$ cat src/rtl/lc3b_types.sv
// Shared types for the LC-3b pipeline control slice: stall FSM states and
// stage-index constants for the stall/bubble vectors.
package lc3b_types;

  typedef enum logic [1:0] {
    RUN   = 2'd0,
    DWAIT = 2'd1,
    IND   = 2'd2,
    FLUSH = 2'd3
  } lc3b_stall_state;

  localparam int STG_PC    = 0;
  localparam int STG_IF_ID = 1;
  localparam int STG_ID_EX = 2;

  localparam int FCNT_W = 4;

endpackage

$ cat src/rtl/pipeline_stall_ctrl_if.sv
// Hazard inputs and stall/bubble/flush outputs of the pipeline stall controller.
interface pipeline_stall_ctrl_if #(
  parameter int NUM_STAGES = 5
);
  logic                  if_memread;
  logic                  if_mem_resp;
  logic                  mem_memread;
  logic                  mem_memwrite;
  logic                  mem_mem_resp;
  logic                  sti_ldi_sig;
  logic                  load_use;
  logic                  br_taken;
  logic [NUM_STAGES-1:0] stall;
  logic [NUM_STAGES-1:0] bubble;
  logic                  flush;
  logic                  err_timeout;
  logic [31:0]           stall_cnt;

  modport master (
    output if_memread, if_mem_resp, mem_memread, mem_memwrite, mem_mem_resp,
           sti_ldi_sig, load_use, br_taken,
    input  stall, bubble, flush, err_timeout, stall_cnt
  );

  modport slave (
    input  if_memread, if_mem_resp, mem_memread, mem_memwrite, mem_mem_resp,
           sti_ldi_sig, load_use, br_taken,
    output stall, bubble, flush, err_timeout, stall_cnt
  );
endinterface

$ cat src/rtl/sat_counter.sv
// Saturating up-counter with synchronous clear; clear wins over increment.
module sat_counter #(
  parameter int WIDTH = 8
) (
  input  logic             clk,
  input  logic             rst_n,
  input  logic             inc,
  input  logic             clr,
  output logic [WIDTH-1:0] count
);
  localparam logic [WIDTH-1:0] ONE = {{(WIDTH-1){1'b0}}, 1'b1};

  always_ff @(posedge clk or negedge rst_n) begin
    if (!rst_n)
      count <= '0;
    else if (clr)
      count <= '0;
    else if (inc && (count != '1))
      count <= count + ONE;
  end
endmodule

$ cat src/rtl/pipeline_stall_ctrl.sv
// Pipeline stall controller: data/instruction memory waits, load-use hazard,
// indirect access pairs and branch flush, with timeout and stall statistics.
module pipeline_stall_ctrl
  import lc3b_types::*;
#(
  parameter int NUM_STAGES   = 5,
  parameter int MEM_IDX      = 3,
  parameter int FLUSH_CYCLES = 1,
  parameter int WAIT_W       = 8
) (
  input logic              clk,
  input logic              rst_n,
  pipeline_stall_ctrl_if.slave bus
);
  localparam logic [NUM_STAGES-1:0] MEM_STALL  = {NUM_STAGES{1'b1}} >> (NUM_STAGES - 1 - MEM_IDX);
  localparam logic [NUM_STAGES-1:0] MEM_BUBBLE = {{(NUM_STAGES-1){1'b0}}, 1'b1} << (MEM_IDX + 1);
  localparam logic [FCNT_W-1:0]     FCNT_INIT  = FCNT_W'(FLUSH_CYCLES - 1);
  localparam logic [WAIT_W-1:0]     WAIT_PRE   = {{(WAIT_W-1){1'b1}}, 1'b0};

  lc3b_stall_state       state, state_next;
  logic                  pend_q, pend_next;
  logic [FCNT_W-1:0]     fcnt_q, fcnt_next;
  logic [NUM_STAGES-1:0] stall_c, bubble_c;
  logic                  flush_c;
  logic                  dmem_pend, imem_wait, wait_inc, err_q;
  logic [WAIT_W-1:0]     wait_cnt;

  assign dmem_pend = (bus.mem_memread | bus.mem_memwrite) & ~bus.mem_mem_resp;
  assign imem_wait = bus.if_memread & ~bus.if_mem_resp;
  assign wait_inc  = (state == DWAIT) || (state == IND) || ((state == RUN) && imem_wait);

  always_ff @(posedge clk or negedge rst_n) begin
    if (!rst_n) begin
      state  <= RUN;
      pend_q <= 1'b0;
      fcnt_q <= '0;
      err_q  <= 1'b0;
    end else begin
      state  <= state_next;
      pend_q <= pend_next;
      fcnt_q <= fcnt_next;
      if (wait_inc && (wait_cnt == WAIT_PRE))
        err_q <= 1'b1;
    end
  end

  always_comb begin
    state_next = state;
    pend_next  = pend_q;
    fcnt_next  = fcnt_q;
    stall_c    = '0;
    bubble_c   = '0;
    flush_c    = 1'b0;
    case (state)
      RUN: begin
        // A new data access takes precedence over a same-cycle branch; the
        // branch is remembered and the flush follows the final response.
        if (dmem_pend) begin
          state_next = DWAIT;
          pend_next  = bus.br_taken;
        end else begin
          if (bus.br_taken) begin
            state_next = FLUSH;
            fcnt_next  = FCNT_INIT;
          end
          if (bus.load_use) begin
            stall_c[STG_PC]     = 1'b1;
            stall_c[STG_IF_ID]  = 1'b1;
            bubble_c[STG_ID_EX] = 1'b1;
          end else if (imem_wait) begin
            stall_c[STG_PC]     = 1'b1;
            bubble_c[STG_IF_ID] = 1'b1;
          end
        end
      end
      DWAIT: begin
        stall_c  = MEM_STALL;
        bubble_c = MEM_BUBBLE;
        if (bus.br_taken)
          pend_next = 1'b1;
        if (bus.mem_mem_resp) begin
          if (bus.sti_ldi_sig) begin
            state_next = IND;
          end else if (pend_q || bus.br_taken) begin
            state_next = FLUSH;
            fcnt_next  = FCNT_INIT;
            pend_next  = 1'b0;
          end else begin
            state_next = RUN;
          end
        end
      end
      IND: begin
        stall_c    = MEM_STALL;
        bubble_c   = MEM_BUBBLE;
        state_next = DWAIT;
        if (bus.br_taken)
          pend_next = 1'b1;
      end
      FLUSH: begin
        flush_c = 1'b1;
        if (bus.br_taken)
          fcnt_next = FCNT_INIT;
        else if (fcnt_q == '0)
          state_next = RUN;
        else
          fcnt_next = fcnt_q - 1'b1;
      end
      default: state_next = RUN;
    endcase
    if (!rst_n) begin
      stall_c  = '0;
      bubble_c = '0;
      flush_c  = 1'b0;
    end
  end

  assign bus.stall       = stall_c;
  assign bus.bubble      = bubble_c;
  assign bus.flush       = flush_c;
  assign bus.err_timeout = err_q;

  sat_counter #(.WIDTH(32)) u_stall_cnt (
    .clk   (clk),
    .rst_n (rst_n),
    .inc   (stall_c[STG_PC]),
    .clr   (1'b0),
    .count (bus.stall_cnt)
  );

  sat_counter #(.WIDTH(WAIT_W)) u_wait_cnt (
    .clk   (clk),
    .rst_n (rst_n),
    .inc   (wait_inc),
    .clr   (~wait_inc),
    .count (wait_cnt)
  );
endmodule

$ cat src/flat_wrapper.sv
// flat-port wrapper written by rule: the top's interface ports become plain ports
module pipeline_stall_ctrl_flat import lc3b_types::*;
#(
  parameter int NUM_STAGES   = 5,
  parameter int MEM_IDX      = 3,
  parameter int FLUSH_CYCLES = 1,
  parameter int WAIT_W       = 8
)
  (clk, rst_n, bus_if_memread, bus_if_mem_resp, bus_mem_memread, bus_mem_memwrite, bus_mem_mem_resp, bus_sti_ldi_sig, bus_load_use, bus_br_taken, bus_stall, bus_bubble, bus_flush, bus_err_timeout, bus_stall_cnt);
  pipeline_stall_ctrl_if #(.NUM_STAGES(NUM_STAGES)) bus_i ();
  input logic clk;
  input logic rst_n;
  input wire logic [$bits(bus_i.if_memread)-1:0] bus_if_memread;
  input wire logic [$bits(bus_i.if_mem_resp)-1:0] bus_if_mem_resp;
  input wire logic [$bits(bus_i.mem_memread)-1:0] bus_mem_memread;
  input wire logic [$bits(bus_i.mem_memwrite)-1:0] bus_mem_memwrite;
  input wire logic [$bits(bus_i.mem_mem_resp)-1:0] bus_mem_mem_resp;
  input wire logic [$bits(bus_i.sti_ldi_sig)-1:0] bus_sti_ldi_sig;
  input wire logic [$bits(bus_i.load_use)-1:0] bus_load_use;
  input wire logic [$bits(bus_i.br_taken)-1:0] bus_br_taken;
  output wire logic [$bits(bus_i.stall)-1:0] bus_stall;
  output wire logic [$bits(bus_i.bubble)-1:0] bus_bubble;
  output wire logic [$bits(bus_i.flush)-1:0] bus_flush;
  output wire logic [$bits(bus_i.err_timeout)-1:0] bus_err_timeout;
  output wire logic [$bits(bus_i.stall_cnt)-1:0] bus_stall_cnt;
  assign bus_i.if_memread = bus_if_memread;
  assign bus_i.if_mem_resp = bus_if_mem_resp;
  assign bus_i.mem_memread = bus_mem_memread;
  assign bus_i.mem_memwrite = bus_mem_memwrite;
  assign bus_i.mem_mem_resp = bus_mem_mem_resp;
  assign bus_i.sti_ldi_sig = bus_sti_ldi_sig;
  assign bus_i.load_use = bus_load_use;
  assign bus_i.br_taken = bus_br_taken;
  assign bus_stall = bus_i.stall;
  assign bus_bubble = bus_i.bubble;
  assign bus_flush = bus_i.flush;
  assign bus_err_timeout = bus_i.err_timeout;
  assign bus_stall_cnt = bus_i.stall_cnt;
  pipeline_stall_ctrl #(.NUM_STAGES(NUM_STAGES), .MEM_IDX(MEM_IDX), .FLUSH_CYCLES(FLUSH_CYCLES), .WAIT_W(WAIT_W)) u_core (.clk(clk), .rst_n(rst_n), .bus(bus_i));
endmodule
$ cat config.mk
export PLATFORM = ihp-sg13g2
export DESIGN_NAME = pipeline_stall_ctrl_flat
export DESIGN_NICKNAME = d
export VERILOG_FILES = /design/src/rtl/lc3b_types.sv /design/src/rtl/pipeline_stall_ctrl_if.sv /design/src/rtl/sat_counter.sv /design/src/rtl/pipeline_stall_ctrl.sv /design/src/flat_wrapper.sv
export SDC_FILE = /design/constraint.sdc
export NUM_CORES = 1
export LEC_CHECK = 0
export ABC_AREA = 1
export BUFFER_PORTS_ARGS = -buffer_cell sg13g2_buf_4
export CELL_PAD_IN_SITES_DETAIL_PLACEMENT = 1
export CELL_PAD_IN_SITES_GLOBAL_PLACEMENT = 1
export CORE_ASPECT_RATIO = 0.8
export CORE_MARGIN = 25
export CORE_UTILIZATION = 36
export DETAILED_ROUTE_END_ITERATION = 12
export PLACE_DENSITY = 0.69
export SYNTH_ARGS = -nofsm -noshare
export SYNTH_HDL_FRONTEND = slang
export SYNTH_SLANG_ARGS = --single-unit
$ cat constraint.sdc
create_clock -name clk -period 4.6 [get_ports clk]
set_clock_uncertainty 0.15 [all_clocks]
set_input_delay 0.92 -clock clk [delete_from_list [all_inputs] [get_ports clk]]
set_output_delay 0.92 -clock clk [all_outputs]
set_load 0.05 [all_outputs]
==> results.toml, run 1 <==
[global_routing]
grt.overflow.total = 0
antenna_found_initial = 0
grt_pass1_wl_mm = 16.13
grt_usage_pct = 5.131
grt_pass1_vias = 2527
grt_max_degree = 9

[min_path]
holdCritPathClass = "reg2reg"

[critical_path]
cp-end-kind = "register"
worst_ep_arrival_time_ps = 3020
critPathRequiredTime_ps = 4560
critPathLaunch = "u_core.u_stall_cnt.count[1]$_DFFE_PN0P_"
reg2reg_slack_ps = 1540
crit_type = "reg2reg"
start_kind = "register"
worstPathMaxFanout = 7
worstReg2RegStart = "u_core.u_stall_cnt.count[1]$_DFFE_PN0P_"
ff2ff_path_depth = 12
r2r_end = "u_core.u_stall_cnt.count[6]$_DFFE_PN0P_"
worstSetupEndpoint = "u_core.u_stall_cnt.count[6]$_DFFE_PN0P_"

[cts]
holdBufCountCts = 0
cts_resized = 0
post-cts-setup-buffers = 0
cts-root-buf = "buf_4"
clock_path_buffers = 2
insertion_delay_ps = 230
clk_pin_slew_ps = 50
htreeDepth = 3
cts.sinks = 48
cts_tree = "built"
cts_made_buffers = 9

[timing]
rsz0062_at_grt = "false"
setup-violations-final = 0
hold_violations = 0
fin_setup_tns_ps = 0
slew_headroom_pct = 81.75
drv_fanout = 0
worst_slew_pin_slew_ps = 457.7
min_period_ps = 3062
fmax_ghz = 0.3266
min_period_over_period_pct = 66.57
maxSlewViolCount = 0
fin_ws_ps = 1538

[drt]
wl_mm = 10.05
final_antenna_net_count = 0
drt-wirelength-per-cell_um = 25.14
first_pass_iters = 4
via_count = 2326
drc_errors = 0
drtIter0Drc = 131
via_per_inst = 5.815

[floorplanning]
dieArea_um2 = 27540
nWellTaps = 0
ios = 54
rows = 27
die_y_um = 153.5
die_w_um = 179.4
initial_core_util_pct = 36.73
core-area_um2 = 13130

[power]
p_sw_w = 0.0003457
power.density_nw_per_um2 = 204.4
switching_share_pct = 29.72
p_seq_share_pct = 57.0
p_comb_share_pct = 29.0
clkPwrFrac_pct = 14.0
totalPowerFinal_w = 0.001163
irDropWorstVdd_v = 0.006636
leakage_nw = 455.4
intPower_w = 0.0008170

[finish]
seq_area_um2 = 2351
fill_cells = 945
drive_gt1_share_pct = 17.75
layout_common_cells = "nand2_1, buf_4, dfrbpq_1, inv_1, nor2_1"
fin_nets = 412
area_growth_pct = 18.02
diodes = 0
layout_commonest_cell = "nand2_1"
multi_input_area_um2 = 2119

[yosys]
syn_area_um2 = 4823
netlist_instances = 335
synth_cell_types = 29
yosysWarnings = 1
ys_ff_latch = 48
yosys.area_share.simple_pct = 31.15
synth_compound_area_share_pct = 6.470
synth_xor_area_share_pct = 6.321
avgSynthCellArea_um2 = 14.40
seq_area_frac_synth_pct = 48.76
synth_comb_area_leader = "simple AND/OR/NAND/NOR gates"
synth.area.mux_share_pct = 0

[status]
status = "complete, no violations"

[placement]
io_buffers = 50
gp_congestion = 0.4729
pre_cts_ws_ps = 1499
dp_hpwl_mm = 8.228

[flow_run]
cap_violations = 0
[metal layers]
metal / wire length, µm / GRT usage [%]
Metal4: 72 / 0
Metal5: 0 / 0
Metal3: 4357 / 8.099
Metal2: 5624 / 12.90
[per-stage QoR]
| step | utilization, % | hold WS (ps) | area (µm²) | std cells |
|---|---|---|---|---|
| floorplan | - | 96.33 | 4837 | 337 |
| global placement | 42.36 | 108.5 | 5561 | 391 |
| detailed placement | 42.36 | 117.0 | 5561 | 391 |
| CTS | 43.35 | 131.5 | 5692 | 400 |
| global route | 43.35 | 152.1 | 5692 | 400 |
| finish | 43.35 | 135.1 | 5692 | 400 |
[synth_stat cells, drive strengths merged]
| library cell | n | area [µm²] |
|---|---|---|
| a21o | 1 | 12.70 |
| a21oi | 15 | 136.1 |
| a221oi | 1 | 14.52 |
| a22oi | 2 | 21.70 |
| and2 | 1 | 9.072 |
| and3 | 1 | 12.70 |
| buf | 11 | 110.7 |
| dfrbpq | 48 | 2351 |
| inv | 43 | 234.1 |
| nand2 | 79 | 591.5 |
| nand2b | 2 | 18.14 |
| nand3 | 10 | 90.72 |
| nand3b | 2 | 25.40 |
| nand4 | 9 | 97.98 |
| nor2 | 33 | 243.1 |
| nor2b | 14 | 130.6 |
| nor3 | 23 | 244.9 |
| nor4 | 1 | 10.89 |
| o21ai | 14 | 127.0 |
| or2 | 3 | 27.22 |
| tielo | 1 | 7.258 |
| xnor2 | 15 | 217.7 |
| xor2 | 6 | 87.09 |
[cells by family (layout without fill, tap and decap cells)]
logic type,Yosys count,count (layout)
flip-flops,48,48
AND/OR/NAND/NOR,178,178
other,1,3
XOR/XNOR,21,21
AO/OA/AOI/OAI,33,33
buffers and inverters,54,117
[power groups by stage]
stage | sequential [W] | combinational [W] | clock [W]
6_report | 0.000663 | 0.000337 | 0.000163
5_1_grt | 0.000669 | 0.000375 | 0.000185
4_1_cts | 0.000664 | 0.000343 | 0.000169
3_5_place_dp | 0.000673 | 0.000341 | 0
3_3_place_gp | 0.000672 | 0.000336 | 0
2_1_floorplan | 0.000697 | 0.000206 | 0
[critical path, cell delays in order, from the launching register on]
cell,delay (ps)
dfrbpq_1,240
nand2_2,100
nor3_2,140
nand4_1,230
nor3_2,160
nand4_1,210
nor3_2,190
nand4_1,360
nor3_2,270
nand4_1,460
buf_1,240
nand2_1,80
nor2b_1,110
[flip-flops by register name (all words and copies together) (netlist names)]
| register | count |
|---|---|
| u_core.u_stall_cnt.count | 32 |
| u_core.u_wait_cnt.count | 8 |
| u_core.fcnt_q | 4 |
| u_core.state | 2 |
| u_core.bus.err_timeout | 1 |
| u_core.pend_q | 1 |
[area by class of cell]
cell class	count	area share [%]
multi-input combinational	232	37.23
sequential	48	41.31
inverter	43	4.112
clock buffer	9	2.295
timing repair buffer	65	14.66
tie	3	0.3825
[how the worst min path moves through the flow]
| stage | startpoint | to | slack, ps | depth (start not counted) |
|---|---|---|---|---|
| final | u_core.fcnt_q[3]$_DFFE_PN0P_ | u_core.fcnt_q[3]$_DFFE_PN0P_ | 140 | 2 |
| after global routing | u_core.fcnt_q[3]$_DFFE_PN0P_ | u_core.fcnt_q[3]$_DFFE_PN0P_ | 150 | 2 |
| after CTS | u_core.fcnt_q[3]$_DFFE_PN0P_ | u_core.fcnt_q[3]$_DFFE_PN0P_ | 130 | 2 |
| after detailed placement | u_core.fcnt_q[3]$_DFFE_PN0P_ | u_core.fcnt_q[3]$_DFFE_PN0P_ | 120 | 2 |
| after global placement | u_core.fcnt_q[3]$_DFFE_PN0P_ | u_core.fcnt_q[3]$_DFFE_PN0P_ | 110 | 2 |
| after floorplan | u_core.fcnt_q[3]$_DFFE_PN0P_ | u_core.fcnt_q[3]$_DFFE_PN0P_ | 100 | 2 |
Power figures use the tool's default switching activity.
==> run 2: changes to the inputs <==
Clock period 4.6 ns to 3.2 ns, I/O delays scaled along.
==> run 2 against run 1 <==
Flip-flop and latch count did not move. Total power is 44% higher. Highest routed layer unchanged. Setup slack got worse by 1100 ps. Critical endpoint is now u_core.u_stall_cnt.count[2]$_DFFE_PN0P_.
==> results.toml, run 2 (synthesized netlist as in run 1, its figures left out) <==
[timing]
fin_setup_tns_ps = 0
slew_headroom_pct = 86.01
hold_violations = 0
setup-violations-final = 0
drv_fanout = 0
maxSlewViolCount = 0
min_period_over_period_pct = 86.59
rsz0062_at_grt = "false"
fmax_ghz = 0.3609
min_period_ps = 2771
worst_slew_pin_slew_ps = 350.8

[critical_path]
cp-end-kind = "register"
worstPathMaxFanout = 7
critPathRequiredTime_ps = 3170
worst_path_largest_cell_delay_ps = 350
worstPathCellList = "nand2_2 -> nor3_2 -> nand4_1 -> nor3_2 -> nand4_1 -> nor3_2 -> nand4_1 -> nor3_2 -> nand4_1 -> nand2_2 -> buf_1 -> nand2_1 -> nand2_1"
cpMaxStageDelayCell = "nand4_1"
start_kind = "register"
worst_ep_arrival_time_ps = 2740
crit_type = "reg2reg"

[placement]
dp_hpwl_mm = 8.209
dp.cells = 391
placed_area_um2 = 5563
io_buffers = 50
gp_congestion = 0.4716

[power]
power.density_nw_per_um2 = 292.2
leakage_nw = 453.4
irDropWorstVdd_v = 0.002655

[min_path]
holdCritPathClass = "reg2reg"

[drt]
via_per_inst = 5.600
wl_mm = 10.00
via_count = 2257
drtIter0Drc = 113
first_pass_iters = 4
drc_errors = 0
final_antenna_net_count = 0
drt-wirelength-per-cell_um = 24.82

[cts]
cts-root-buf = "buf_4"
holdBufCountCts = 0
htreeDepth = 3
cts_tree = "built"
clk_pin_slew_ps = 50
clock_path_buffers = 2
cts_resized = 0
insertion_delay_ps = 230
post-cts-setup-buffers = 0
cts.sinks = 48
cts_made_buffers = 9

[finish]
layout_commonest_cell = "nand2_1"
area_growth_pct = 18.55
design_area_um2 = 5717
drive_gt1_share_pct = 18.11
largest_reg_flops = 32
fin_nets = 415
diodes = 0
layout.cells.non_filler = 403
reg_top3 = "u_core.u_stall_cnt.count x32, u_core.u_wait_cnt.count x8, u_core.fcnt_q x4"
layout_common_cells = "nand2_1, buf_4, dfrbpq_1, inv_1, nor2_1"
largest-register = "u_core.u_stall_cnt.count"

[global_routing]
grt_pass1_vias = 2466
grt.overflow.total = 0
grt_max_degree = 9
grt_usage_pct = 5.181
antenna_found_initial = 0
grt_pass1_wl_mm = 16.19

[floorplanning]
die_w_um = 179.4
initial_core_util_pct = 36.73
die_y_um = 153.5
ios = 54
dieArea_um2 = 27540
core-area_um2 = 13130
nWellTaps = 0
rows = 27

[status]
status = "complete, no violations"

[flow_run]
cap_violations = 0
-- run 2: cell count changes in the layout (fill, tap and decap cells not counted) --
cell   previous run  this run
buf_1            15        16
buf_2             0         2
-- run 2: path summary, 6_finish.rpt --
| check | start | end | slack (ps) | depth (start not counted) |
|---|---|---|---|---|
| worst min register to register | u_core.fcnt_q[3]$_DFFE_PN0P_ | u_core.fcnt_q[3]$_DFFE_PN0P_ | 120 | 2 |
| worst max register to register | u_core.u_stall_cnt.count[0]$_DFFE_PN0P_ | u_core.u_stall_cnt.count[2]$_DFFE_PN0P_ | 430 | 13 |
| max in group asynchronous | rst_n | u_core.u_wait_cnt.count[4]$_DFFE_PN0P_ | 1490 | 5 |
| worst min-delay path | u_core.fcnt_q[3]$_DFFE_PN0P_ | u_core.fcnt_q[3]$_DFFE_PN0P_ | 120 | 2 |
| min in group asynchronous | rst_n | u_core.u_stall_cnt.count[29]$_DFFE_PN0P_ | 690 | 2 |
| worst max-delay path | u_core.u_stall_cnt.count[0]$_DFFE_PN0P_ | u_core.u_stall_cnt.count[2]$_DFFE_PN0P_ | 430 | 13 |
-- run 2: critical path: cells and delay by family, from the launching register on --
kind / cells / cell delay (ps)
buffers and inverters: 1 / 180
flip-flops: 1 / 240
AND/OR/NAND/NOR: 12 / 2080
-- run 2: area by class of cell --
class	instances	area, µm²
Fill cell	938	7412
Sequential cell	48	2351
Multi-Input combinational cell	232	2119
Timing Repair Buffer	68	860.0
Inverter	43	234.1
Clock buffer	9	130.6
Tie cell	3	21.77
-- run 2: power breakdown --
part           switching, W  internal [W]
clock network      0.000127      0.000103
registers         0.0000439      0.000911
logic              0.000325      0.000160
total              0.000496       0.00117
-- run 2: per-layer routing --
layer	vias up	global-route usage, %	part of all wire, %	wire length [µm]
Metal1	1233	-	-	-
Metal2	1005	12.73	55	5535
Metal3	19	8.330	43	4333
Metal4	0	0.1133	1.4	136
Metal5	-	0	0	0
-- run 2: per-stage QoR --
stage,setup WS [ps],hold slack (ps),utilization (%),total power (W)
after floorplan,377.9,96.33,-,0.001298
after global placement,505.7,111.9,42.37,0.001446
after detailed placement,282.3,110.3,42.37,0.001459
after CTS,278.7,123.2,43.37,0.001693
after global routing,26.49,141.5,43.55,0.001771
final,429.1,122.0,43.55,0.001671
==> run 3: changes to the inputs <==
Settings changed: GPL_TIMING_DRIVEN set to 0.
==> run 3 against run 2 <==
Clock-buffer cell count did not move. Non-clock buffer count grew 9. Largest cell class unchanged. Worst hold slack better by 1.3 ps. Flip-flop and latch count unchanged. Sequential power about the same. Critical endpoint is now u_core.u_stall_cnt.count[24]$_DFFE_PN0P_.
==> results.toml, run 3 (synthesized netlist as in run 1, its figures left out) <==
[status]
status = "complete, no violations"

[drt]
drt-wirelength-per-cell_um = 24.88
drtIter0Drc = 109
via_per_inst = 5.539
final_antenna_net_count = 0
dr_wl_metal3_mm = 4.577
via_count = 2282
dr_wl_metal4_um = 77
first_pass_iters = 4
wl_metal2_mm = 5.596
drc_errors = 0
wl_mm = 10.25

[cts]
cts.sinks = 48
post-cts-setup-buffers = 0
cts_made_buffers = 9
clock_path_buffers = 2
cts-root-buf = "buf_4"
cts_resized = 0
insertion_delay_ps = 230
holdBufCountCts = 0
cts_tree = "built"
htreeDepth = 3
clk_pin_slew_ps = 40

[timing]
fmax_ghz = 0.3506
whs_ps = 123.3
min_period_over_period_pct = 89.13
maxSlewViolCount = 0
drv_fanout = 0
fin_setup_tns_ps = 0
rsz0062_at_grt = "false"
fin_ws_ps = 347.7
worst_slew_pin_slew_ps = 260.6
hold_violations = 0
slew_headroom_pct = 89.61
min_period_ps = 2852
setup-violations-final = 0

[critical_path]
path_buf_inv = 3
worst_ep_arrival_time_ps = 2800
crit_family = "simple AND/OR/NAND/NOR gates"
crit_type = "reg2reg"
cpMaxStageDelayCell = "nand4_1"
worstPathCellList = "nand2_2 -> nor3_2 -> nand4_1 -> nor3_2 -> nand4_1 -> nor3_2 -> nand4_1 -> buf_4 -> nor3_2 -> nand4_1 -> buf_4 -> buf_1 -> nand2_1 -> xnor2_1"
cp-end-kind = "register"
ff2ff_path_depth = 14
start_kind = "register"
worst_path_largest_cell_delay_ps = 250
critPathRequiredTime_ps = 3150
cp_num_cells = 14
worstPathMaxFanout = 8

[global_routing]
grt.overflow.total = 0
grt_usage_pct = 5.289
antenna_found_initial = 0
grt_pass1_vias = 2480
grt_pass1_wl_mm = 16.44
grt_max_degree = 9

[finish]
layout_common_cells = "nand2_1, buf_4, dfrbpq_1, inv_1, nor2_1"
diodes = 0
fin_nets = 424
layout_commonest_cell = "nand2_1"
reg_top3 = "u_core.u_stall_cnt.count x32, u_core.u_wait_cnt.count x8, u_core.fcnt_q x4"
fill_cells = 948
largest_reg_flops = 32
drive_gt1_share_pct = 18.45
largest-register = "u_core.u_stall_cnt.count"
area_growth_pct = 20.65

[floorplanning]
core-area_um2 = 13130
nWellTaps = 0
dieArea_um2 = 27540
initial_core_util_pct = 36.73
die_w_um = 179.4
ios = 54
rows = 27
die_y_um = 153.5

[min_path]
worstHoldPathCells = 2
holdCritPathClass = "reg2reg"

[placement]
dp_hpwl_mm = 8.337
gp_congestion = 0.4722
pre_cts_ws_ps = 167.4
io_buffers = 50

[flow_run]
cap_violations = 0

[power]
irDropWorstVdd_v = 0.001907
leakage_nw = 444.9
power.density_nw_per_um2 = 291.7
-- run 3: power by group --
| group | switching (W) | internal [W] |
|---|---|---|
| combinational | 0.000334 | 0.000179 |
| clock | 0.000127 | 0.000103 |
| sequential | 0.0000431 | 0.000911 |
-- run 3: final cells by class --
| cell class | instances | area [µm²] | area share [%] |
|---|---|---|---|
| Sequential cell | 48 | 2351 | 40.41 |
| Multi-Input combinational cell | 232 | 2119 | 36.42 |
| Timing Repair Buffer | 66 | 851.0 | 14.62 |
| Inverter | 43 | 234.1 | 4.022 |
| Clock buffer | 9 | 130.6 | 2.245 |
| Buffer | 11 | 110.7 | 1.902 |
| Tie cell | 3 | 21.77 | 0.3742 |
-- run 3: final timing paths --
path | slack, ps | startpoint | to
min | 120 | u_core.fcnt_q[3]$_DFFE_PN0P_ | u_core.fcnt_q[3]$_DFFE_PN0P_
max reg2reg | 350 | u_core.u_stall_cnt.count[1]$_DFFE_PN0P_ | u_core.u_stall_cnt.count[24]$_DFFE_PN0P_
min reg2reg | 120 | u_core.fcnt_q[3]$_DFFE_PN0P_ | u_core.fcnt_q[3]$_DFFE_PN0P_
max in group asynchronous | 1970 | rst_n | u_core.u_stall_cnt.count[26]$_DFFE_PN0P_
min in group asynchronous | 620 | rst_n | u_core.u_stall_cnt.count[25]$_DFFE_PN0P_
max | 350 | u_core.u_stall_cnt.count[1]$_DFFE_PN0P_ | u_core.u_stall_cnt.count[24]$_DFFE_PN0P_
-- run 3: metrics by stage --
stage | total power [W] | utilization [%] | cell area [µm²] | std cells
floorplan | 0.001298 | - | 4837 | 337
global placement | 0.001464 | 42.37 | 5563 | 387
detailed placement | 0.001488 | 43.09 | 5657 | 400
CTS | 0.001723 | 44.09 | 5788 | 409
global route | 0.001797 | 44.32 | 5819 | 412
finish | 0.001698 | 44.32 | 5819 | 412
-- run 3: tightest hold or removal path: cells and delay by family, from the launching register on --
| family | cells | cell delay, ps |
|---|---|---|
| compound gates | 1 | 30 |
| buf+inv | 1 | 30 |
| flops | 1 | 180 |
-- run 3: metal layers --
layer,GRT usage [%],share of wire (%)
Metal3,8.754,45
Metal4,0,0.75
Metal2,12.79,55
Metal5,0,0
